This run uses the IHP SG13G2 PDK with a modified .lib file. The gates' delay, capacitance and power values were changed, so the results differ from those of the original IHP SG13G2. The other PDK files (.lef, .gds, wire RC) are unchanged.

## src/rtl/eth_arb_pkg.sv

```systemverilog
// Shared types and the round-robin search used by the MAC transmit arbiter.
package eth_arb_pkg;

   typedef enum logic [1:0] {
      IDLE = 2'd0,
      XFER = 2'd1,
      DROP = 2'd2
   } arb_state_t;

   localparam int MAX_SRC = 8;

   // First set bit of req searching upward from last+1, wrapping at num.
   function automatic logic [2:0] rr_next(input logic [7:0] req,
                                          input logic [2:0] last,
                                          input logic [3:0] num);
      logic [2:0] pick;
      logic       found;
      logic [3:0] cand;
      pick  = 3'd0;
      found = 1'b0;
      for (int k = 1; k <= MAX_SRC; k++) begin
         cand = {1'b0, last} + 4'(k);
         if (cand >= num) begin
            cand = cand - num;
         end else begin
            cand = cand;
         end
         if (!found && (4'(k) <= num) && req[cand[2:0]]) begin
            pick  = cand[2:0];
            found = 1'b1;
         end else begin
            pick  = pick;
         end
      end
      return pick;
   endfunction

endpackage

```

## src/rtl/rr_pick.sv

```systemverilog
// Combinational round-robin priority picker over NUM_SRC requesters.
module rr_pick
   import eth_arb_pkg::*;
#(
   parameter int NUM_SRC = 4,
   parameter int IW      = $clog2(NUM_SRC)
) (
   input  logic [NUM_SRC-1:0] req,
   input  logic [IW-1:0]      last,
   output logic [IW-1:0]      idx,
   output logic               any
);

   logic [2:0] w_pick;

   assign w_pick = rr_next(8'(req), 3'(last), 4'(NUM_SRC));
   assign idx    = IW'(w_pick);
   assign any    = |req;

endmodule

```

## src/rtl/axis_tx_arbiter.sv

```systemverilog
// Packet-granular round-robin arbiter feeding the MAC user transmit stream.
// Oversize packets are cut at MAX_WORDS and the rest of the source packet is drained.
module axis_tx_arbiter
   import eth_arb_pkg::*;
#(
   parameter int NUM_SRC   = 4,
   parameter int MAX_WORDS = 384
) (
   input  logic                        Clk_user,
   input  logic                        Reset_n,
   input  logic                        CPU_init_end,
   input  logic [32*NUM_SRC-1:0]       In_AXIS_tdata,
   input  logic [4*NUM_SRC-1:0]        In_AXIS_tstrb,
   input  logic [NUM_SRC-1:0]          In_AXIS_tlast,
   input  logic [NUM_SRC-1:0]          In_AXIS_tvalid,
   output logic [NUM_SRC-1:0]          In_AXIS_tready,
   output logic [31:0]                 S_AXIS_tdata,
   output logic [3:0]                  S_AXIS_tstrb,
   output logic                        S_AXIS_tlast,
   output logic                        S_AXIS_tvalid,
   input  logic                        S_AXIS_tready,
   output logic                        S_AXIS_tdest,
   output logic                        S_AXIS_tid,
   output logic [$clog2(NUM_SRC)-1:0]  Grant_idx,
   output logic                        Busy,
   output logic                        Trunc_pulse,
   output logic [16*NUM_SRC-1:0]       Pkt_cnt
);

   localparam int IW = $clog2(NUM_SRC);
   localparam int CW = $clog2(MAX_WORDS + 1);

   arb_state_t      r_state;
   arb_state_t      w_state_nxt;
   logic [IW-1:0]   r_grant;
   logic [IW-1:0]   r_last_grant;
   logic [CW-1:0]   r_word_cnt;
   logic            r_trunc;
   logic [15:0]     r_pkt_cnt [NUM_SRC];

   logic [31:0]     w_tdata [NUM_SRC];
   logic [3:0]      w_tstrb [NUM_SRC];
   logic [IW-1:0]   w_pick;
   logic            w_any;
   logic            w_go;
   logic            w_src_valid;
   logic            w_src_last;
   logic            w_limit;
   logic            w_xfer_acc;
   logic            w_pkt_end;

   genvar gi;
   generate
      for (gi = 0; gi < NUM_SRC; gi++) begin : g_src
         assign w_tdata[gi]             = In_AXIS_tdata[32*gi +: 32];
         assign w_tstrb[gi]             = In_AXIS_tstrb[4*gi +: 4];
         assign Pkt_cnt[16*gi +: 16]    = r_pkt_cnt[gi];
      end
   endgenerate

   rr_pick #(
      .NUM_SRC (NUM_SRC),
      .IW      (IW)
   ) u_rr_pick (
      .req  (In_AXIS_tvalid),
      .last (r_last_grant),
      .idx  (w_pick),
      .any  (w_any)
   );

   assign w_go        = CPU_init_end & w_any;
   assign w_src_valid = In_AXIS_tvalid[r_grant];
   assign w_src_last  = In_AXIS_tlast[r_grant];
   assign w_limit     = (r_word_cnt == CW'(MAX_WORDS - 1));
   assign w_xfer_acc  = (r_state == XFER) & w_src_valid & S_AXIS_tready;
   // The limit beat closes the packet even when the source has more to send.
   assign w_pkt_end   = w_xfer_acc & (w_src_last | w_limit);

   assign Grant_idx    = r_grant;
   assign Busy         = (r_state != IDLE);
   assign Trunc_pulse  = r_trunc;
   assign S_AXIS_tdest = 1'b0;
   assign S_AXIS_tid   = 1'b0;

   // State register.
   always_ff @(posedge Clk_user or negedge Reset_n) begin
      if (!Reset_n) begin
         r_state <= IDLE;
      end else begin
         r_state <= w_state_nxt;
      end
   end

   // Next-state decode.
   always_comb begin
      w_state_nxt = r_state;
      case (r_state)
         IDLE: begin
            if (w_go) w_state_nxt = XFER;
            else      w_state_nxt = IDLE;
         end
         XFER: begin
            if (w_pkt_end) w_state_nxt = w_src_last ? IDLE : DROP;
            else           w_state_nxt = XFER;
         end
         DROP: begin
            if (w_src_valid && w_src_last) w_state_nxt = IDLE;
            else                           w_state_nxt = DROP;
         end
         default: w_state_nxt = IDLE;
      endcase
   end

   // Stream mux and ready steering; valid never looks at S_AXIS_tready.
   always_comb begin
      S_AXIS_tdata   = w_tdata[r_grant];
      S_AXIS_tstrb   = w_tstrb[r_grant];
      S_AXIS_tvalid  = 1'b0;
      S_AXIS_tlast   = 1'b0;
      In_AXIS_tready = {NUM_SRC{1'b0}};
      case (r_state)
         XFER: begin
            S_AXIS_tvalid           = w_src_valid;
            S_AXIS_tlast            = w_src_last | w_limit;
            In_AXIS_tready[r_grant] = S_AXIS_tready;
         end
         DROP: begin
            In_AXIS_tready[r_grant] = 1'b1;
         end
         default: begin
            S_AXIS_tvalid = 1'b0;
         end
      endcase
   end

   // Grant, beat counter, packet counters and truncation pulse.
   always_ff @(posedge Clk_user or negedge Reset_n) begin
      if (!Reset_n) begin
         r_grant      <= {IW{1'b0}};
         r_last_grant <= IW'(NUM_SRC - 1);
         r_word_cnt   <= {CW{1'b0}};
         r_trunc      <= 1'b0;
         for (int i = 0; i < NUM_SRC; i++) begin
            r_pkt_cnt[i] <= 16'd0;
         end
      end else begin
         r_trunc <= w_pkt_end & ~w_src_last;
         if ((r_state == IDLE) && w_go) begin
            r_grant    <= w_pick;
            r_word_cnt <= {CW{1'b0}};
         end else if (w_xfer_acc) begin
            r_word_cnt <= r_word_cnt + CW'(1);
         end
         if (w_pkt_end) begin
            r_pkt_cnt[r_grant] <= r_pkt_cnt[r_grant] + 16'd1;
            r_last_grant       <= r_grant;
         end
      end
   end

endmodule

```

## config.mk

```make
export PLATFORM = ihp-sg13g2
export DESIGN_NAME = axis_tx_arbiter
export DESIGN_NICKNAME = d
export VERILOG_FILES = /design/src/rtl/eth_arb_pkg.sv /design/src/rtl/rr_pick.sv /design/src/rtl/axis_tx_arbiter.sv
export SDC_FILE = /design/constraint.sdc
export NUM_CORES = 1
export LEC_CHECK = 0
export BUFFER_PORTS_ARGS = -buffer_cell sg13g2_buf_2
export CAP_MARGIN = 20
export CORE_UTILIZATION = 36
export DETAILED_ROUTE_END_ITERATION = 10
export GPL_ROUTABILITY_DRIVEN = 0
export LIB_FILES = /design/modified/sg13g2_stdcell_typ_1p20V_25C.lib
export PLACE_DENSITY_LB_ADDON = 0.3
export SYNTH_ARGS = -nofsm -noshare
export SYNTH_HDL_FRONTEND = slang
export SYNTH_SLANG_ARGS = --single-unit
```

## constraint.sdc

```tcl
create_clock -name Clk_user -period 1.75 [get_ports Clk_user]
set_clock_uncertainty 0.05 [all_clocks]
set_input_delay 0.0875 -clock Clk_user [delete_from_list [all_inputs] [get_ports Clk_user]]
set_output_delay 0.0875 -clock Clk_user [all_outputs]
set_load 0.02 [all_outputs]
```

## ihp-sg13g2_excerpts/config.mk

```make
# Excerpt of ihp-sg13g2/config.mk
# A value set with ?= is a default, which the design's own settings replace.
export DONT_USE_CELLS += \
sg13g2_lgcp_1 \
sg13g2_sighold \
sg13g2_slgcp_1 \
sg13g2_dfrbp_2
export CORE_MARGIN ?= 17.5
export PLACE_DENSITY ?= 0.65
export MIN_ROUTING_LAYER    ?= Metal2
export MAX_ROUTING_LAYER    ?= Metal5
```

## ihp-sg13g2_excerpts/tech.lef

```lef
# Excerpt of ihp-sg13g2/lef/sg13g2_tech.lef
LAYER Metal2
  TYPE ROUTING ;
  DIRECTION VERTICAL ;
  PITCH 0.48 ;
  WIDTH 0.20 ;
END Metal2
LAYER Metal3
  TYPE ROUTING ;
  DIRECTION HORIZONTAL ;
  PITCH 0.42 ;
  WIDTH 0.20 ;
END Metal3
LAYER Metal4
  TYPE ROUTING ;
  DIRECTION VERTICAL ;
  PITCH 0.48 ;
  WIDTH 0.20 ;
END Metal4
LAYER Metal5
  TYPE ROUTING ;
  DIRECTION HORIZONTAL ;
  PITCH 0.42 ;
  WIDTH 0.20 ;
END Metal5
# Excerpt of ihp-sg13g2/lef/sg13g2_stdcell.lef
SITE CoreSite
  CLASS CORE ;
  SIZE 0.48 BY 3.78 ;
END CoreSite
```

## ihp-sg13g2_excerpts/setRC.tcl

```tcl
# Excerpt of ihp-sg13g2/setRC.tcl
# Resistance in kohm and capacitance in pF, per um of wire. Final timing uses extracted values instead.
set_layer_rc -layer Metal2 -resistance 2.53519E-03 -capacitance 1.69121E-04
set_layer_rc -layer Metal3 -resistance 1.54329E-03 -capacitance 1.82832E-04
set_layer_rc -layer Metal4 -resistance 6.31424E-04 -capacitance 1.66454E-04
set_layer_rc -layer Metal5 -resistance 6.84051E-04 -capacitance 8.57431E-05
set_wire_rc -signal -resistance 2.07259E-03 -capacitance 1.73072E-04
set_wire_rc -clock -resistance 2.48603E-03 -capacitance 1.44812E-04
```

## ihp-sg13g2_excerpts/modified/cells.lib

```liberty
/* modified .lib: these are not the original PDK's values */
/* Excerpt of the modified library that the flow read. Cells: for some kinds of gate, the type with
   the most instances after synthesis of run 1. Some cells of the worst setup path after synthesis
   of run 1 are included. Some of that path's arcs have their delay table, with only the index
   points near the path's slews and loads. Where several tables fit an arc's edges, the slowest sets
   its delay; tables that set no delay on this path are left out. Further tables are examples, with
   their first few index points only. Everything else is left out. */
/* /design/modified/sg13g2_stdcell_typ_1p20V_25C.lib (modified) */
library (sg13g2_stdcell_typ_1p20V_25C) {
  delay_model : table_lookup;
  capacitive_load_unit (1,pf);
  leakage_power_unit : "1pW";
  time_unit : "1ns";
  voltage_unit : "1V";
  nom_voltage : 1.2;
  power_lut_template (POWER_7x7ds1) {
    variable_1 : input_transition_time;
    variable_2 : total_output_net_capacitance;
  }
  lu_table_template (TIMING_DELAY_7x7ds1) {
    variable_1 : input_net_transition;
    variable_2 : total_output_net_capacitance;
  }
  power_lut_template (passive_POWER_7x1ds1) {
    variable_1 : input_transition_time;
  }
  cell (sg13g2_a21o_1) {
    area : 12.7008;
    cell_leakage_power : 72.8162;
    pin (X) {
      direction : "output";
      function : "((A1*A2)+B1)";
      timing () {
        related_pin : "A1";
        timing_sense : positive_unate;
        timing_type : combinational;
        cell_rise (TIMING_DELAY_7x7ds1) {
          index_1 ("0.0186, 0.0966, 0.174");
          index_2 ("0.001, 0.0234, 0.039");
          values ( \
            "0.102576, 0.192354, 0.248251", \
            "0.148137, 0.238073, 0.293943", \
            "0.180425, 0.271788, 0.327701" \
          );
        }
      }
    }
    pin (A1) {
      direction : "input";
      capacitance : 0.00228277;
    }
    pin (A2) {
      direction : "input";
      capacitance : 0.00235817;
    }
    pin (B1) {
      direction : "input";
      capacitance : 0.00221057;
    }
  }
  cell (sg13g2_and4_1) {
    area : 14.5152;
    cell_leakage_power : 72.9163;
    pin (X) {
      direction : "output";
      function : "(A*B*C*D)";
      timing () {
        related_pin : "A";
        timing_sense : positive_unate;
        timing_type : combinational;
        cell_rise (TIMING_DELAY_7x7ds1) {
          index_1 ("0.0186, 0.0966, 0.174");
          index_2 ("0.001, 0.0234, 0.039");
          values ( \
            "0.159296, 0.27531, 0.339105", \
            "0.201404, 0.318378, 0.38206", \
            "0.235795, 0.354053, 0.418159" \
          );
        }
      }
    }
    pin (A) {
      direction : "input";
      capacitance : 0.00225128;
    }
    pin (B) {
      direction : "input";
      capacitance : 0.002371;
    }
    pin (C) {
      direction : "input";
      capacitance : 0.00236663;
    }
    pin (D) {
      direction : "input";
      capacitance : 0.00237419;
    }
  }
  cell (sg13g2_buf_1) {
    area : 7.2576;
    cell_leakage_power : 55.1585;
    pin (X) {
      direction : "output";
      function : "A";
    }
    pin (A) {
      direction : "input";
      capacitance : 0.00212759;
    }
  }
  cell (sg13g2_buf_2) {
    area : 9.072;
    pin (X) {
      direction : "output";
      function : "A";
      timing () {
        related_pin : "A";
        timing_sense : positive_unate;
        timing_type : combinational;
        cell_rise (TIMING_DELAY_7x7ds1) {
          index_1 ("0.0186, 0.0966, 0.174");
          index_2 ("0.0468, 0.078, 0.1296");
          values ( \
            "0.129988, 0.175066, 0.249176", \
            "0.169665, 0.214693, 0.288751", \
            "0.196142, 0.241239, 0.315389" \
          );
        }
      }
    }
    pin (A) {
      direction : "input";
      capacitance : 0.0024621;
    }
  }
  cell (sg13g2_buf_8) {
    area : 23.5872;
    pin (X) {
      direction : "output";
      function : "A";
      timing () {
        related_pin : "A";
        timing_sense : positive_unate;
        timing_type : combinational;
        cell_rise (TIMING_DELAY_7x7ds1) {
          index_1 ("0.0186, 0.0966, 0.174");
          index_2 ("0.001, 0.1872, 0.312");
          values ( \
            "0.0575465, 0.132572, 0.177755", \
            "0.0964889, 0.172726, 0.217755", \
            "0.121824, 0.200084, 0.245016" \
          );
        }
      }
    }
    pin (A) {
      direction : "input";
      capacitance : 0.00805183;
    }
  }
  cell (sg13g2_dfrbpq_1) {
    area : 48.9888;
    cell_leakage_power : 214.417;
    pin (Q) {
      direction : "output";
      function : "IQ";
      timing () {
        related_pin : "CLK";
        timing_sense : non_unate;
        timing_type : rising_edge;
        cell_rise (TIMING_DELAY_7x7ds1) {
          index_1 ("0.0186, 0.0966");
          index_2 ("0.0234, 0.039");
          values ( \
            "0.1994, 0.238385", \
            "0.233732, 0.272821" \
          );
        }
      }
    }
    pin (CLK) {
      direction : "input";
      capacitance : 0.00193878;
      internal_power () {
        rise_power (passive_POWER_7x1ds1) {
          index_1 ("0.0186, 0.0966");
          values ( \
            "0.00916884, 0.00884821" \
          );
        }
      }
    }
    pin (D) {
      direction : "input";
      capacitance : 0.000993734;
    }
    pin (RESET_B) {
      direction : "input";
      capacitance : 0.00356066;
    }
    ff (IQ,IQN) {
      clear : "RESET_B'";
      clocked_on : "CLK";
      next_state : "D";
    }
  }
  cell (sg13g2_inv_1) {
    area : 5.4432;
    cell_leakage_power : 55.4428;
    pin (Y) {
      direction : "output";
      function : "!(A)";
      timing () {
        related_pin : "A";
        timing_sense : negative_unate;
        timing_type : combinational;
        cell_rise (TIMING_DELAY_7x7ds1) {
          index_1 ("0.0186, 0.0966");
          index_2 ("0.001, 0.0234");
          values ( \
            "0.0224155, 0.0925376", \
            "0.0434184, 0.138843" \
          );
        }
      }
    }
    pin (A) {
      direction : "input";
      capacitance : 0.00232263;
    }
  }
  cell (sg13g2_mux4_1) {
    area : 38.1024;
    cell_leakage_power : 255.736;
    pin (X) {
      direction : "output";
      function : "(A0*(!S0*!S1))+(A1*(S0*!S1))+(A2*(!S0*S1))+(A3*(S0*S1))";
      timing () {
        related_pin : "S0";
        timing_sense : negative_unate;
        timing_type : combinational;
        when : "(A2 * !A3 * S1)";
        cell_fall (TIMING_DELAY_7x7ds1) {
          index_1 ("0.174, 0.3294");
          index_2 ("0.001, 0.0234");
          values ( \
            "0.350575, 0.45954", \
            "0.400745, 0.509452" \
          );
        }
      }
      internal_power () {
        related_pin : "S1";
        rise_power (POWER_7x7ds1) {
          index_1 ("0.0186, 0.0966, 0.174");
          index_2 ("0.001, 0.0234");
          values ( \
            "0.00594918, 0.00618854", \
            "0.0061839, 0.00647382", \
            "0.00640146, 0.00662074" \
          );
        }
      }
    }
    pin (A0) {
      direction : "input";
      capacitance : 0.00292152;
    }
    pin (A1) {
      direction : "input";
      capacitance : 0.00289773;
    }
    pin (A2) {
      direction : "input";
      capacitance : 0.0029201;
    }
    pin (A3) {
      direction : "input";
      capacitance : 0.00298495;
    }
    pin (S0) {
      direction : "input";
      capacitance : 0.00866122;
    }
    pin (S1) {
      direction : "input";
      capacitance : 0.00526895;
    }
  }
  cell (sg13g2_nand2_1) {
    area : 7.2576;
    cell_leakage_power : 38.9979;
    pin (Y) {
      direction : "output";
      function : "!(A*B)";
      timing () {
        related_pin : "A";
        timing_sense : negative_unate;
        timing_type : combinational;
        cell_rise (TIMING_DELAY_7x7ds1) {
          index_1 ("0.0186, 0.0966");
          index_2 ("0.001, 0.0234, 0.039");
          values ( \
            "0.0224908, 0.0859917, 0.128795", \
            "0.0432685, 0.128218, 0.172548" \
          );
        }
      }
    }
    pin (A) {
      direction : "input";
      capacitance : 0.00282821;
    }
    pin (B) {
      direction : "input";
      capacitance : 0.00291856;
    }
  }
  cell (sg13g2_nor2_1) {
    area : 7.2576;
    cell_leakage_power : 35.6571;
    pin (Y) {
      direction : "output";
      function : "!(A+B)";
      timing () {
        related_pin : "A";
        timing_sense : negative_unate;
        timing_type : combinational;
        cell_rise (TIMING_DELAY_7x7ds1) {
          index_1 ("0.0186, 0.0966, 0.174");
          index_2 ("0.001, 0.0234");
          values ( \
            "0.0583076, 0.240355", \
            "0.0911987, 0.283616", \
            "0.109071, 0.321362" \
          );
        }
      }
    }
    pin (A) {
      direction : "input";
      capacitance : 0.0022501;
    }
    pin (B) {
      direction : "input";
      capacitance : 0.0021601;
    }
  }
  cell (sg13g2_o21ai_1) {
    area : 9.072;
    cell_leakage_power : 94.98;
    pin (Y) {
      direction : "output";
      function : "!((A1+A2)*B1)";
      timing () {
        related_pin : "A1";
        timing_sense : negative_unate;
        timing_type : combinational;
        cell_rise (TIMING_DELAY_7x7ds1) {
          index_1 ("0.0186, 0.0966");
          index_2 ("0.001, 0.0234");
          values ( \
            "0.0634994, 0.212446", \
            "0.0905809, 0.24323" \
          );
        }
      }
      internal_power () {
        related_pin : "B1";
        rise_power (POWER_7x7ds1) {
          index_1 ("0.0186, 0.0966");
          index_2 ("0.001, 0.0234");
          values ( \
            "0.00117378, 0.00152972", \
            "0.00106748, 0.00136613" \
          );
        }
      }
    }
    pin (A1) {
      direction : "input";
      capacitance : 0.00316926;
    }
    pin (A2) {
      direction : "input";
      capacitance : 0.00314016;
    }
    pin (B1) {
      direction : "input";
      capacitance : 0.00301705;
    }
  }
  cell (sg13g2_or2_1) {
    area : 9.072;
    cell_leakage_power : 83.8734;
    pin (X) {
      direction : "output";
      function : "(A+B)";
      timing () {
        related_pin : "A";
        timing_sense : positive_unate;
        timing_type : combinational;
        cell_rise (TIMING_DELAY_7x7ds1) {
          index_1 ("0.0186, 0.0966");
          index_2 ("0.001, 0.0234, 0.039");
          values ( \
            "0.0636944, 0.138245, 0.187325", \
            "0.105689, 0.180832, 0.229971" \
          );
        }
      }
    }
    pin (A) {
      direction : "input";
      capacitance : 0.00219719;
    }
    pin (B) {
      direction : "input";
      capacitance : 0.00204444;
    }
  }
  cell (sg13g2_tielo) {
    area : 7.2576;
    cell_leakage_power : 47.4354;
    pin (L_LO) {
      direction : "output";
      function : "0";
    }
  }
  cell (sg13g2_xnor2_1) {
    area : 14.5152;
    cell_leakage_power : 89.5928;
    pin (Y) {
      direction : "output";
      function : "!(A^B)";
      timing () {
        related_pin : "A";
        timing_sense : non_unate;
        timing_type : combinational;
        cell_rise (TIMING_DELAY_7x7ds1) {
          index_1 ("0.0186, 0.0966, 0.174");
          index_2 ("0.001, 0.0234, 0.039");
          values ( \
            "0.0630995, 0.216241, 0.320563", \
            "0.0950478, 0.253556, 0.3583", \
            "0.114895, 0.285786, 0.391434" \
          );
        }
      }
    }
    pin (A) {
      direction : "input";
      capacitance : 0.00399147;
    }
    pin (B) {
      direction : "input";
      capacitance : 0.0036127;
    }
  }
}
```

Results with the modified .lib:
# Word level (Yosys, flattened, before mapping)
# Cells that the tools add are included.
# op_classes
reduce_logical	14
n_bitwise	9
order_cmp	12
muxes	47
add_sub_neg	10
eq_ne	3
# ops
operator	n
$bmux W32 S2	1
$bwmux W64	1
$mux W32	2
$mux W16	3
$bmux W16 S2	1
$demux W16 S2	1
$mux W9	2
$add A16 B1 Y16 const B	1
$ge A4 B3 Y1 const B	4
$lt A3 B4 Y1 const B	4
$mux W2	7
$mux W1	13
$bmux W1 S3	4
$mux W3	4
$sub A3 B3 Y3 const B	4
$add A9 B1 Y9 const B	1
$eq A9 B9 Y1 const B	1
$bmux W4 S2	1
$mux W4	2
$pmux W4 S2	1
$logic_and A1 B1 Y1	7
$add A2 B2 Y3 const B	2
$pmux W2 S3	1
$and A1 B1 Y1	5
18 further kinds	22
# word_totals
in_bits	156
output_inout_bits	112
reg_bits	80

# Logic depth before layout (Yosys ltp)
# Gate-level depths: netlist of run 1.
# depth
word_depth	15
depth_mapped	10

# Hierarchy
# From an unflattened synthesis of run 1, not the netlist that was laid out.
# unflattened
cells_unflattened	457
area_unflattened_um2	9003.1
# by_module_without_submodules
mod	area_each_um2	seq_area_each_um2	cells_each	instances
axis_tx_arbiter	8852.5	3919.1	442	1
rr_pick	150.6	0.0	15	1

# Worst setup path after synthesis of run 1
# Ideal clock, no wire load.
# synth_timing
kind	reg-to-output
startpoint	register r_grant[1], in the netlist Grant_idx[1]
endpoint	output S_AXIS_tdata[27]
stages_incl_launch_ff	7
t_arrival_ps	1597
path_slack_ps	15
cell_sequence	dfrbpq_1 -> buf_8 -> buf_16 -> buf_4 -> buf_2 -> buf_1 -> mux4_1
# synth_between
elab_chain_len	4
# synth_rtl
element	line	rtl
start, declared	axis_tx_arbiter.sv:35	logic [IW-1:0] r_grant;
start signal, assigned	axis_tx_arbiter.sv:139	r_grant <= {IW{1'b0}};
start signal, assigned	axis_tx_arbiter.sv:149	r_grant <= w_pick;
$not A2 Y3 (not written as such)	axis_tx_arbiter.sv:116	S_AXIS_tdata = w_tdata[r_grant];
$bmux W32 S2	axis_tx_arbiter.sv:116	
$mux W32 (not written as such) (2 in a row)	axis_tx_arbiter.sv:116	
end, declared	axis_tx_arbiter.sv:17	output logic [31:0] S_AXIS_tdata,
# No other way between the ends. The select of a mux whose other input is x is not followed.

# Worst setup path in the final report of run 1
# layout_timing
startpoint	register r_grant[1], in the netlist Grant_idx[1]
endpoint	output S_AXIS_tdata[2]
# Same word-level chain as after synthesis.

# Use of the excerpt's cells after synthesis of run 1
# synth_cell_usage
lib_cell	n	total_area_um2
dfrbpq_1	80	3919.1
nand2_1	70	508.0
o21ai_1	69	626.0
mux4_1	54	2057.5
buf_1	33	239.5
nor2_1	15	108.9
xnor2_1	14	203.2
inv_1	9	49.0
and4_1	3	43.5
a21o_1	3	38.1
buf_8	2	47.2
buf_2	2	18.1
or2_1	1	9.1
tielo	1	7.3
types not in the excerpt (16)	65	787.4
all cells	421	8661.9

# Cell delays on the worst setup path before layout of run 1
# Ideal clock, no wire load.
# synth_path_start
kind	reg-to-output
launch_clk_at_ns	0.0000
# synth_path_arcs
lib_cell	pins	edges	input_slew_ns	output_load_pF	arc_delay_ns
dfrbpq_1	CLK -> Q	rise -> rise	0.0000	0.0282	0.2032
buf_8	A -> X	rise -> rise	0.1101	0.0629	0.1264
buf_16	A -> X	rise -> rise	0.0491	0.0865	0.0904
buf_4	A -> X	rise -> rise	0.0376	0.0549	0.1289
buf_2	A -> X	rise -> rise	0.0728	0.0950	0.2271
buf_1	A -> X	rise -> rise	0.2077	0.0750	0.3310
mux4_1	S0 -> X	rise -> fall	0.3216	0.0200	0.4904
# synth_capture
t_arrival_ns	1.5974
required_ns	1.6125
path_slack_ns	0.0151

Results with the modified .lib:
==> reports/metrics.cfg, run 1 <==
[placement]
place_ws_ns = -0.0709
numPlacedInstances = 725
placed_cell_area_um2 = 11400
hpwl_um = 21400
portBuffers = 265

[clock_network]
clkSinkCount = 80
root_buffer = buf_8
clockBufferDepth = 2
clk_latency_ns = 0.29
cts_buffers = 17
cts_tree = done
htreeDepth = 4
clk_pin_slew_ns = 0.03

[floorplanning]
tap_cells = 0
die_w_um = 190
die_area_um2 = 36100
initial_core_util = 0.371
core_um2 = 23400
fp.dieH_um = 190
num_rows = 40
io_pins = 268

[timing]
finalSetupTns_ns = 0
post-route-period-util = 0.949
setup_viol = 0
hold_ws_ns = 0.103
worst_slew_pin_slew_ns = 0.290
max_freq_ghz = 0.602
drv_fanout = 1
slew_headroom = 0.884
drv_slew = 0
layout_min_cycle_time_ns = 1.66
setup_ws_ns = 0.0895
hold_viol_final = 0
rsz0062_at_grt = yes

[route]
drc_errors = 0
routed_wirelength_um = 25500
wire_per_inst_um = 33.9
metal2_length_um = 14400
ant_nets = 0
wl_metal4_um = 649
drt-initial-drc-count = 202
first_pass_iters = 4
wl_metal3_um = 10500
num_vias = 4541
via_per_inst = 6.03

[worst_setup_path]
slowest_delay_ns = 0.35
crit_path_max_fanout = 8
critPathKind = reg -> out
arrival_ns = 1.52
start_kind = register
critPathCaptureType = output port
slowest_stage = mux4_1
required_ns = 1.61
path_cells = buf_2, buf_4, buf_4, mux4_1, buf_2
r2r_slack_ns = 0.10

[global_routing]
grt_pass1_vias = 4783
grt_first_pass_wirelength_um = 37100
grt_overflow = 0
antenna_found_initial = 0
grt_start_max_net_pins = 17
grt.total_usage = 0.0915

[yosys]
synth.area.top_cells = dfrbpq_1, mux4_1, o21ai_1, nand2_1, buf_1
ys_seq_area_frac = 0.452
syn_area_um2 = 8660
dominantRegCellSynth = dfrbpq_1
synth_largest_area_cell = dfrbpq_1
ys_ff_latch = 80
ys_types = 30
syn_avg_cell_area_um2 = 20.6
netlist_instances = 421
ys_warn_count = 1
ys_top_cells_by_count = dfrbpq_1, nand2_1, o21ai_1
synth_top_area_frac = 0.452
synth.most_common_cell = dfrbpq_1

[pwr]
power.leakage_nw = 586
ir_drop_v = 0.0174
finalPower_mw = 7.24
p_per_area_nw_per_um2 = 587

[outcome]
violations = fanout limit
status = finished, violations left

[final_layout]
finalNonFillerCells = 753
layout-area-overhead-vs-synth_pct = 42.4
drive_gt1_frac = 0.438
final_util = 0.528
n_fill_cell = 1290
stdcell_area_um2 = 12300
insertedDiodeCount = 0
final_nets = 911

[min_path]
hold_class = in -> reg

[job]
max-cap-violations = 0

logic make-up after synthesis:
logic type / after synthesis / synth area share
other: 1 / 0.000838
multiplexers: 59 / 0.248
flip-flops: 80 / 0.452
AND/OR/NAND/NOR: 130 / 0.124
XOR/XNOR: 24 / 0.0402
AO/OA/AOI/OAI: 77 / 0.0829
buffers and inverters: 50 / 0.0511
registers in the layout (all words and copies together), names as in the netlist:
register	cells
Grant_idx	2
r_last_grant	2
Trunc_pulse	1
r_state	2
r_word_cnt	9
Pkt_cnt	64
power by group:
| group | switching, mW | internal [mW] |
|---|---|---|
| logic | 1.39 | 1.55 |
| clock network | 0.500 | 1.42 |
| registers | 0.100 | 2.28 |
| total | 1.99 | 5.25 |
path summary, 6_finish.rpt:
check	from	end	cells after the start
setup / recovery	Grant_idx[1]$_DFFE_PN0P_	S_AXIS_tdata[2]	5
hold / removal	In_AXIS_tvalid[0]	Grant_idx[0]$_DFFE_PN0P_	3
setup reg to reg	Grant_idx[1]$_DFFE_PN0P_	Pkt_cnt[8]$_DFFE_PN0P_	9
hold reg to reg	Pkt_cnt[14]$_DFFE_PN0P_	Pkt_cnt[14]$_DFFE_PN0P_	2
max in group asynchronous	Reset_n	Pkt_cnt[54]$_DFFE_PN0P_	5
min in group asynchronous	Reset_n	Pkt_cnt[15]$_DFFE_PN0P_	2
repair_timing:
item                       4_1_cts  5_1_grt
hold endpoints to repair         3        0
cloned                           0        0
resized for setup                9       11
setup buffers                    0       10
pin swaps                        0        6
setup endpoints to repair       22       65
hold buffers                     1        0
area by class of cell:
class | instances | area (um2) | share of cell area
clock buffer | 17 | 749 | 0.0608
inverter | 9 | 49.0 | 0.00397
multi-input combinational | 290 | 4350 | 0.353
sequential | 80 | 3920 | 0.318
tie | 2 | 14.5 | 0.00118
timing repair buffer | 355 | 3250 | 0.263
critical path, delay by kind of cell, from the launching register on:
family	cells	cell delay (ns)
buf+inv	4	0.69
mux	1	0.35
flops	1	0.19
layer usage:
metal / vias up / part of all wire / global-route usage
Metal5: - / 0.00027 / 0
Metal1: 2326 / - / -
Metal4: 4 / 0.025 / 0.000371
Metal3: 98 / 0.41 / 0.135
Metal2: 2113 / 0.56 / 0.242
cell usage in the layout, fill, tap and decap left out:
cell / synthesis / routed
o21ai_1: 69 / 69
nor3_1: 9 / 7
nor4_2: 0 / 4
dfrbpq_1: 80 / 80
mux4_1: 54 / 54
and4_1: 3 / 3
or2_1: 1 / 1
a21o_1: 3 / 3
buf_4: 3 / 17
nor3_2: 0 / 2
and2_1: 2 / 2
mux2_1: 5 / 5
nand2b_1: 1 / 1
buf_2: 2 / 289
inv_1: 9 / 9
tielo: 1 / 2
nor2b_1: 6 / 6
buf_1: 33 / 47
a221oi_1: 1 / 1
nor2_1: 15 / 15
nand2_1: 70 / 70
nand4_1: 5 / 5
a22oi_1: 2 / 2
nand3_1: 6 / 6
buf_8: 2 / 2
xnor2_1: 14 / 14
dlygate4sd3_1: 0 / 1
a21oi_1: 2 / 2
nor4_1: 9 / 5
nand3b_1: 2 / 2
buf_16: 1 / 16
xor2_1: 10 / 10
and3_1: 1 / 1
(Power assumes the default switching activity.)
==> run 2: changes to the inputs <==
Settings changed: CORE_UTILIZATION 36 to 37.
Results with the modified .lib:
==> run 2 against run 1 <==
Effect of this change:
- the run still ends with fanout limit unresolved
- global-route usage up 0.30 points
- combinational power rose by 2%
- count of clock-buffer cells in the layout unchanged
- largest power group unchanged
- wire length is 1.3% higher
- core utilization grew 0.77 points
- setup slack worse by 0.027 ns
==> reports/metrics.cfg, run 2 (synthesis results as in run 1) <==
[outcome]
status = finished, violations left  ; unchanged
violations = fanout limit  ; unchanged

[timing]
layout_min_cycle_time_ns = 1.69  ; was 1.66 ns
hold_viol_final = 0  ; unchanged
worst_slew_pin_slew_ns = 0.536  ; was 0.290 ns
drv_fanout = 1  ; unchanged
rsz0062_at_grt = yes  ; unchanged
setup_viol = 0  ; unchanged
finalSetupTns_ns = 0  ; unchanged
drv_slew = 0  ; unchanged
max_freq_ghz = 0.593  ; was 0.602 GHz
setup_ws_ns = 0.0624  ; was 0.0895 ns
post-route-period-util = 0.964  ; was 0.949
slew_headroom = 0.786  ; was 0.884

[final_layout]
stdcell_area_um2 = 12400  ; was 12300 um2
n_fill_cell = 1255  ; was 1290
largest_reg_flops = 64  ; unchanged
layout-area-overhead-vs-synth_pct = 42.6  ; was 42.4%
drive_gt1_frac = 0.437  ; was 0.438
layout_commonest_cell = buf_2  ; unchanged
finalNonFillerCells = 755  ; was 753
final_nets = 913  ; was 911
final_util = 0.535  ; was 0.528
final_cell_mix = buf_2, dfrbpq_1, nand2_1  ; unchanged
insertedDiodeCount = 0  ; unchanged

[route]
first_pass_iters = 4  ; unchanged
num_vias = 4657  ; was 4541
drt-initial-drc-count = 264  ; was 202
wire_per_inst_um = 34.2  ; was 33.9 um
drc_errors = 0  ; unchanged
via_per_inst = 6.17  ; was 6.03
routed_wirelength_um = 25800  ; was 25500 um
ant_nets = 0  ; unchanged

[clock_network]
root_buffer = buf_8  ; unchanged
clockBufferDepth = 2  ; unchanged
clk_pin_slew_ns = 0.03  ; about the same
cts_tree = done  ; unchanged
cts_buffers = 17  ; unchanged
clk_latency_ns = 0.29  ; about the same
clkSinkCount = 80  ; unchanged
htreeDepth = 4  ; unchanged

[pwr]
p_per_area_nw_per_um2 = 591  ; was 587 nW/um2
power.leakage_nw = 575  ; was 586 nW
ir_drop_v = 0.0100  ; was 0.0174 V

[global_routing]
grt_pass1_vias = 4871  ; was 4783
grt_overflow = 0  ; unchanged
gr-usage-metal2 = 0.240  ; was 0.242
grt_busiest_layer = Metal2  ; unchanged
metal4_usage = 0.000503  ; was 0.000371
grt.total_usage = 0.0945  ; was 0.0915
grt_first_pass_wirelength_um = 37800  ; was 37100 um
grt_start_max_net_pins = 17  ; unchanged
use_metal3 = 0.148  ; was 0.135
antenna_found_initial = 0  ; unchanged

[worst_setup_path]
cp-startpoint = Grant_idx[0]$_DFFE_PN0P_  ; was Grant_idx[1]$_DFFE_PN0P_
arrival_ns = 1.81  ; was 1.52 ns
crit_end = Pkt_cnt[41]$_DFFE_PN0P_  ; was S_AXIS_tdata[2]
critPathCaptureType = register  ; was output port
required_ns = 1.87  ; was 1.61 ns
reg2reg_from = Grant_idx[0]$_DFFE_PN0P_  ; was Grant_idx[1]$_DFFE_PN0P_
r2r_end = Pkt_cnt[41]$_DFFE_PN0P_  ; was Pkt_cnt[8]$_DFFE_PN0P_
critPathKind = reg -> reg  ; was reg -> out
reg2reg_depth = 8  ; was 9
start_kind = register  ; unchanged
crit_path_max_fanout = 7  ; was 8
r2r_slack_ns = 0.06  ; was 0.10 ns

[floorplanning]
core_um2 = 23100  ; was 23400 um2
die_w_um = 188  ; was 190 um
die_area_um2 = 35300  ; was 36100 um2
tap_cells = 0  ; unchanged
fp.dieH_um = 188  ; was 190 um
num_rows = 40  ; unchanged
io_pins = 268  ; unchanged
initial_core_util = 0.375  ; was 0.371

[placement]
numPlacedInstances = 727  ; was 725
place_ws_ns = -0.0230  ; was -0.0709 ns
portBuffers = 265  ; unchanged
hpwl_um = 21600  ; was 21400 um
placed_cell_area_um2 = 11400  ; about the same

[min_path]
hold_class = in -> reg  ; unchanged
hold_start = In_AXIS_tvalid[0]  ; unchanged
min_path_cells = 3  ; unchanged

[job]
max-cap-violations = 0  ; unchanged

-- run 2: what timing repair did --
item                                    CTS  global route
pin swaps                                 2             9
endpoints found under the setup margin   39            66
setup buffers                             1             9
endpoints found under the hold margin     2             0
gates resized for setup                  16            18
hold buffers                              1             0
-- run 2: report_power, final --
part	internal, mW	switching [mW]	total (mW)
sequential	2.28	0.0970	2.37
clock	1.42	0.501	1.92
combinational	1.59	1.42	3.01
total	5.28	2.02	7.30
-- run 2: worst min-delay path by stage --
stage,to
after global routing,Grant_idx[0]$_DFFE_PN0P_
final,Grant_idx[0]$_DFFE_PN0P_
after floorplan,Grant_idx[0]$_DFFE_PN0P_
after global placement,Pkt_cnt[46]$_DFFE_PN0P_
after detailed placement,Pkt_cnt[42]$_DFFE_PN0P_
after CTS,Grant_idx[0]$_DFFE_PN0P_
-- run 2: layout make-up --
type	count	area, um2	share of cell area
Clock buffer	17	749	0.0606
Timing Repair Buffer	357	3290	0.266
Tie cell	2	14.5	0.00117
Sequential cell	80	3920	0.317
Multi-Input combinational cell	290	4340	0.351
Inverter	9	49.0	0.00396
-- run 2: critical path: stages (launching register included) --
cell and delay, ns:
dfrbpq_1 0.16, buf_4 0.12, mux4_1 0.32, nand4_1 0.10
buf_2 0.14, buf_1 0.12, nor3_2 0.16, xnor2_1 0.27
o21ai_1 0.11
-- run 2: through the flow --
step | hold WS, ns | power [mW]
after floorplan | 0.125 | 4.42
after global placement | 0.207 | 5.26
after detailed placement | 0.209 | 5.30
after CTS | 0.0709 | 7.28
after global routing | 0.0892 | 7.56
final | 0.0869 | 7.30
-- run 2: per-layer routing --
metal / vias to the layer above / routed length [um]
Metal3: 95 / 11200
Metal4: 0 / 488
Metal5: - / 0
Metal2: 2227 / 14200
Metal1: 2335 / -
==> run 3: changes to the inputs <==
Settings changed: ABC_AREA set to 1, CORE_UTILIZATION 37 to 44.
Results with the modified .lib:
==> run 3 against run 2 <==
Effect of this change:
- the flow finishes with violations (fanout limit, setup timing)
- power rose by 17%
- sequential power rose by 13%
- first-iteration DRC count rose by 28%
- synthesized cell count rose by 68%
- cell count rose by 46%
- setup slack got worse by 0.23 ns
- via count rose by 30%
- area after synthesis rose by 7.1%
- highest routed layer is now Metal5
- count of clock-buffer cells in the layout rose by 15
- sequential share of layout area fell by 2.7 points
- fmax fell by 12%
- global-route usage rose by 1.9 points
==> reports/metrics.cfg, run 3 <==
[floorplanning]
tap_cells = 0  ; unchanged
die_w_um = 180  ; was 188 um
die_area_um2 = 32500  ; was 35300 um2
core_um2 = 20800  ; was 23100 um2
io_pins = 268  ; unchanged
fp.dieH_um = 180  ; was 188 um
num_rows = 38  ; was 40
initial_core_util = 0.447  ; was 0.375

[timing]
hold_viol_final = 0  ; unchanged
max_freq_ghz = 0.520  ; was 0.593 GHz
hold_ws_ns = 0.0629  ; was 0.0869 ns
slew_headroom = 0.899  ; was 0.786
post-route-period-util = 1.10  ; was 0.964
layout_min_cycle_time_ns = 1.92  ; was 1.69 ns
setup_viol = 31  ; was 0
drv_slew = 0  ; unchanged
setup_ws_ns = -0.172  ; was 0.0624 ns
finalSetupTns_ns = -3.42  ; was 0 ns
drv_fanout = 1  ; unchanged
worst_slew_pin_slew_ns = 0.253  ; was 0.536 ns
rsz0062_at_grt = yes  ; unchanged

[worst_setup_path]
reg2reg_from = Grant_idx[0]$_DFFE_PN0P_  ; unchanged
required_ns = 1.89  ; was 1.87 ns
r2r_slack_ns = -0.17  ; was 0.06 ns
crit_path_max_fanout = 7  ; unchanged
reg2reg_depth = 13  ; was 8
arrival_ns = 2.06  ; was 1.81 ns
r2r_end = Pkt_cnt[47]$_DFFE_PN0P_  ; was Pkt_cnt[41]$_DFFE_PN0P_
critPathCaptureType = register  ; unchanged
start_kind = register  ; unchanged
critPathKind = reg -> reg  ; unchanged

[clock_network]
cts_tree = done  ; unchanged
clockBufferDepth = 2  ; unchanged
cts_buffers = 17  ; unchanged
root_buffer = buf_8  ; unchanged
clkSinkCount = 80  ; unchanged
clk_latency_ns = 0.30  ; was 0.29 ns
htreeDepth = 4  ; unchanged
clk_pin_slew_ns = 0.03  ; about the same

[job]
max-cap-violations = 0  ; unchanged

[global_routing]
grt_start_max_net_pins = 17  ; unchanged
antenna_found_initial = 0  ; unchanged
grt_first_pass_wirelength_um = 42000  ; was 37800 um
grt_overflow = 0  ; unchanged
grt_pass1_vias = 5983  ; was 4871
grt.total_usage = 0.114  ; was 0.0945

[min_path]
min_path_cells = 4  ; was 3
whs_endpoint = r_state[0]$_DFF_PN0_  ; was Grant_idx[0]$_DFFE_PN0P_
hold_start = CPU_init_end  ; was In_AXIS_tvalid[0]
hold_class = in -> reg  ; unchanged

[placement]
placed_cell_area_um2 = 12200  ; was 11400 um2
portBuffers = 265  ; unchanged
place_ws_ns = -0.116  ; was -0.0230 ns
hpwl_um = 23300  ; was 21600 um

[yosys]
synthMuxAreaShare = 0.0450  ; was 0.248
netlist_instances = 706  ; was 421
synth-simple-area-share = 0.330  ; was 0.124
ys_seq_area_frac = 0.423  ; was 0.452
synth.area.top_cells = dfrbpq_1, nand2_1, o21ai_1, nand4_1, inv_1  ; was dfrbpq_1, mux4_1, o21ai_1, nand2_1, buf_1
ys_ff_latch = 80  ; unchanged
synth_top_area_frac = 0.423  ; was 0.452
ys_warn_count = 1  ; unchanged
synth.most_common_cell = nand2_1  ; was dfrbpq_1
synth_compound_area_frac = 0.0908  ; was 0.0829
syn_area_um2 = 9280  ; was 8660 um2
ys_types = 31  ; was 30
synth_comb_area_leader = simple AND/OR/NAND/NOR gates  ; was multiplexers
synth_largest_area_cell = dfrbpq_1  ; unchanged
syn_avg_cell_area_um2 = 13.1  ; was 20.6 um2
dominantRegCellSynth = dfrbpq_1  ; unchanged
synthXorXnorAreaFrac = 0.0188  ; was 0.0402
ys_top_cells_by_count = nand2_1, dfrbpq_1, inv_1, o21ai_1, nand4_1  ; was dfrbpq_1, nand2_1, o21ai_1

[route]
first_pass_iters = 4  ; unchanged
drt-initial-drc-count = 338  ; was 264
drc_errors = 0  ; unchanged
num_vias = 6066  ; was 4657
routed_wirelength_um = 28300  ; was 25800 um
wire_per_inst_um = 25.7  ; was 34.2 um
via_per_inst = 5.49  ; was 6.17
ant_nets = 0  ; unchanged

[final_layout]
final_nets = 1247  ; was 913
largest_reg_flops = 64  ; unchanged
drive_gt1_frac = 0.340  ; was 0.437
final_cell_mix = buf_2, nand2_1, buf_1  ; was buf_2, dfrbpq_1, nand2_1
stdcell_area_um2 = 13500  ; was 12400 um2
layout_commonest_cell = buf_2  ; unchanged
insertedDiodeCount = 0  ; unchanged
layout-area-overhead-vs-synth_pct = 45.9  ; was 42.6%

[pwr]
p_per_area_nw_per_um2 = 630  ; was 591 nW/um2
finalPower_mw = 8.53  ; was 7.30 mW
power.leakage_nw = 382  ; was 575 nW
ir_drop_v = 0.0258  ; was 0.0100 V

[outcome]
status = finished, violations left  ; unchanged
violations = fanout limit, setup timing  ; was fanout limit

## run 3: cell count changes after synthesis, sizes merged, moves of 9 or more
| cell | before | now |
|---|---|---|
| nor4 | 9 | 0 |
| mux2 | 5 | 23 |
| nand3 | 6 | 23 |
| nand2 | 70 | 265 |
| inv | 9 | 84 |
| nor2 | 15 | 29 |
| xor2 | 10 | 1 |
| nand4 | 5 | 46 |
| mux4 | 54 | 0 |
## run 3: cells by family (layout without fill, tap and decap cells)
kind of cell           count (synthesis)  count (layout)
buffers and inverters                121             518
AO/OA/AOI/OAI                         89              89
other                                  1               2
AND/OR/NAND/NOR                      380             380
multiplexers                          23              23
flip-flops                            80              80
XOR/XNOR                              12              12
## run 3: routing by layer
metal	vias up	routed length, um	global-route usage
Metal1	3117	-	-
Metal4	2	1120	0.000274
Metal5	-	24	0
Metal3	176	12000	0.175
Metal2	2771	15200	0.293
## run 3: worst max-delay path: stages, from the launching register on
cell      delay, ns
dfrbpq_2       0.21
nor2_2         0.16
buf_2          0.13
buf_1          0.07
buf_2          0.12
a21oi_2        0.10
o21ai_1        0.08
nand4_1        0.17
nor2_2         0.11
nand4_1        0.15
nor2_2         0.15
nand4_1        0.20
nand3_1        0.08
nand2_1        0.05
## run 3: stage by stage
stage	utilization	std cells
floorplan	-	707
global placement	0.589	1046
detailed placement	0.589	1046
CTS	0.641	1098
global route	0.652	1104
finish	0.652	1104
## run 3: timing repair
action                     CTS  global route
setup endpoints to repair   67            98
pin swaps                   14            12
hold buffers                 1             0
hold endpoints to repair     3             0
resized for setup           17            48
setup buffers               24             9
## run 3: worst max-delay path by stage
| stage | start | to | slack (ns) |
|---|---|---|---|
| after floorplan | Grant_idx[0]$_DFFE_PN0P_ | Pkt_cnt[15]$_DFFE_PN0P_ | -0.07 |
| after global placement | Grant_idx[1]$_DFFE_PN0P_ | Pkt_cnt[63]$_DFFE_PN0P_ | -0.07 |
| after detailed placement | Grant_idx[1]$_DFFE_PN0P_ | Pkt_cnt[14]$_DFFE_PN0P_ | -0.12 |
| after CTS | Grant_idx[0]$_DFFE_PN0P_ | Pkt_cnt[47]$_DFFE_PN0P_ | -0.11 |
| after global routing | Grant_idx[0]$_DFFE_PN0P_ | Pkt_cnt[14]$_DFFE_PN0P_ | -0.42 |
| final | Grant_idx[0]$_DFFE_PN0P_ | Pkt_cnt[47]$_DFFE_PN0P_ | -0.17 |
## run 3: area by class of cell
class	count	area, um2
flip-flops and latches	80	3920
repair buffers	402	3660
multi-input cells	504	4580
clock buffers	32	858
fillers	1102	7220
tie cells	2	14.5
inverters	84	499
## run 3: where the power goes
group	total [mW]	switching, mW	internal (mW)
logic	3.79	2.29	1.50
clock network	2.06	0.542	1.52
registers	2.67	0.193	2.48
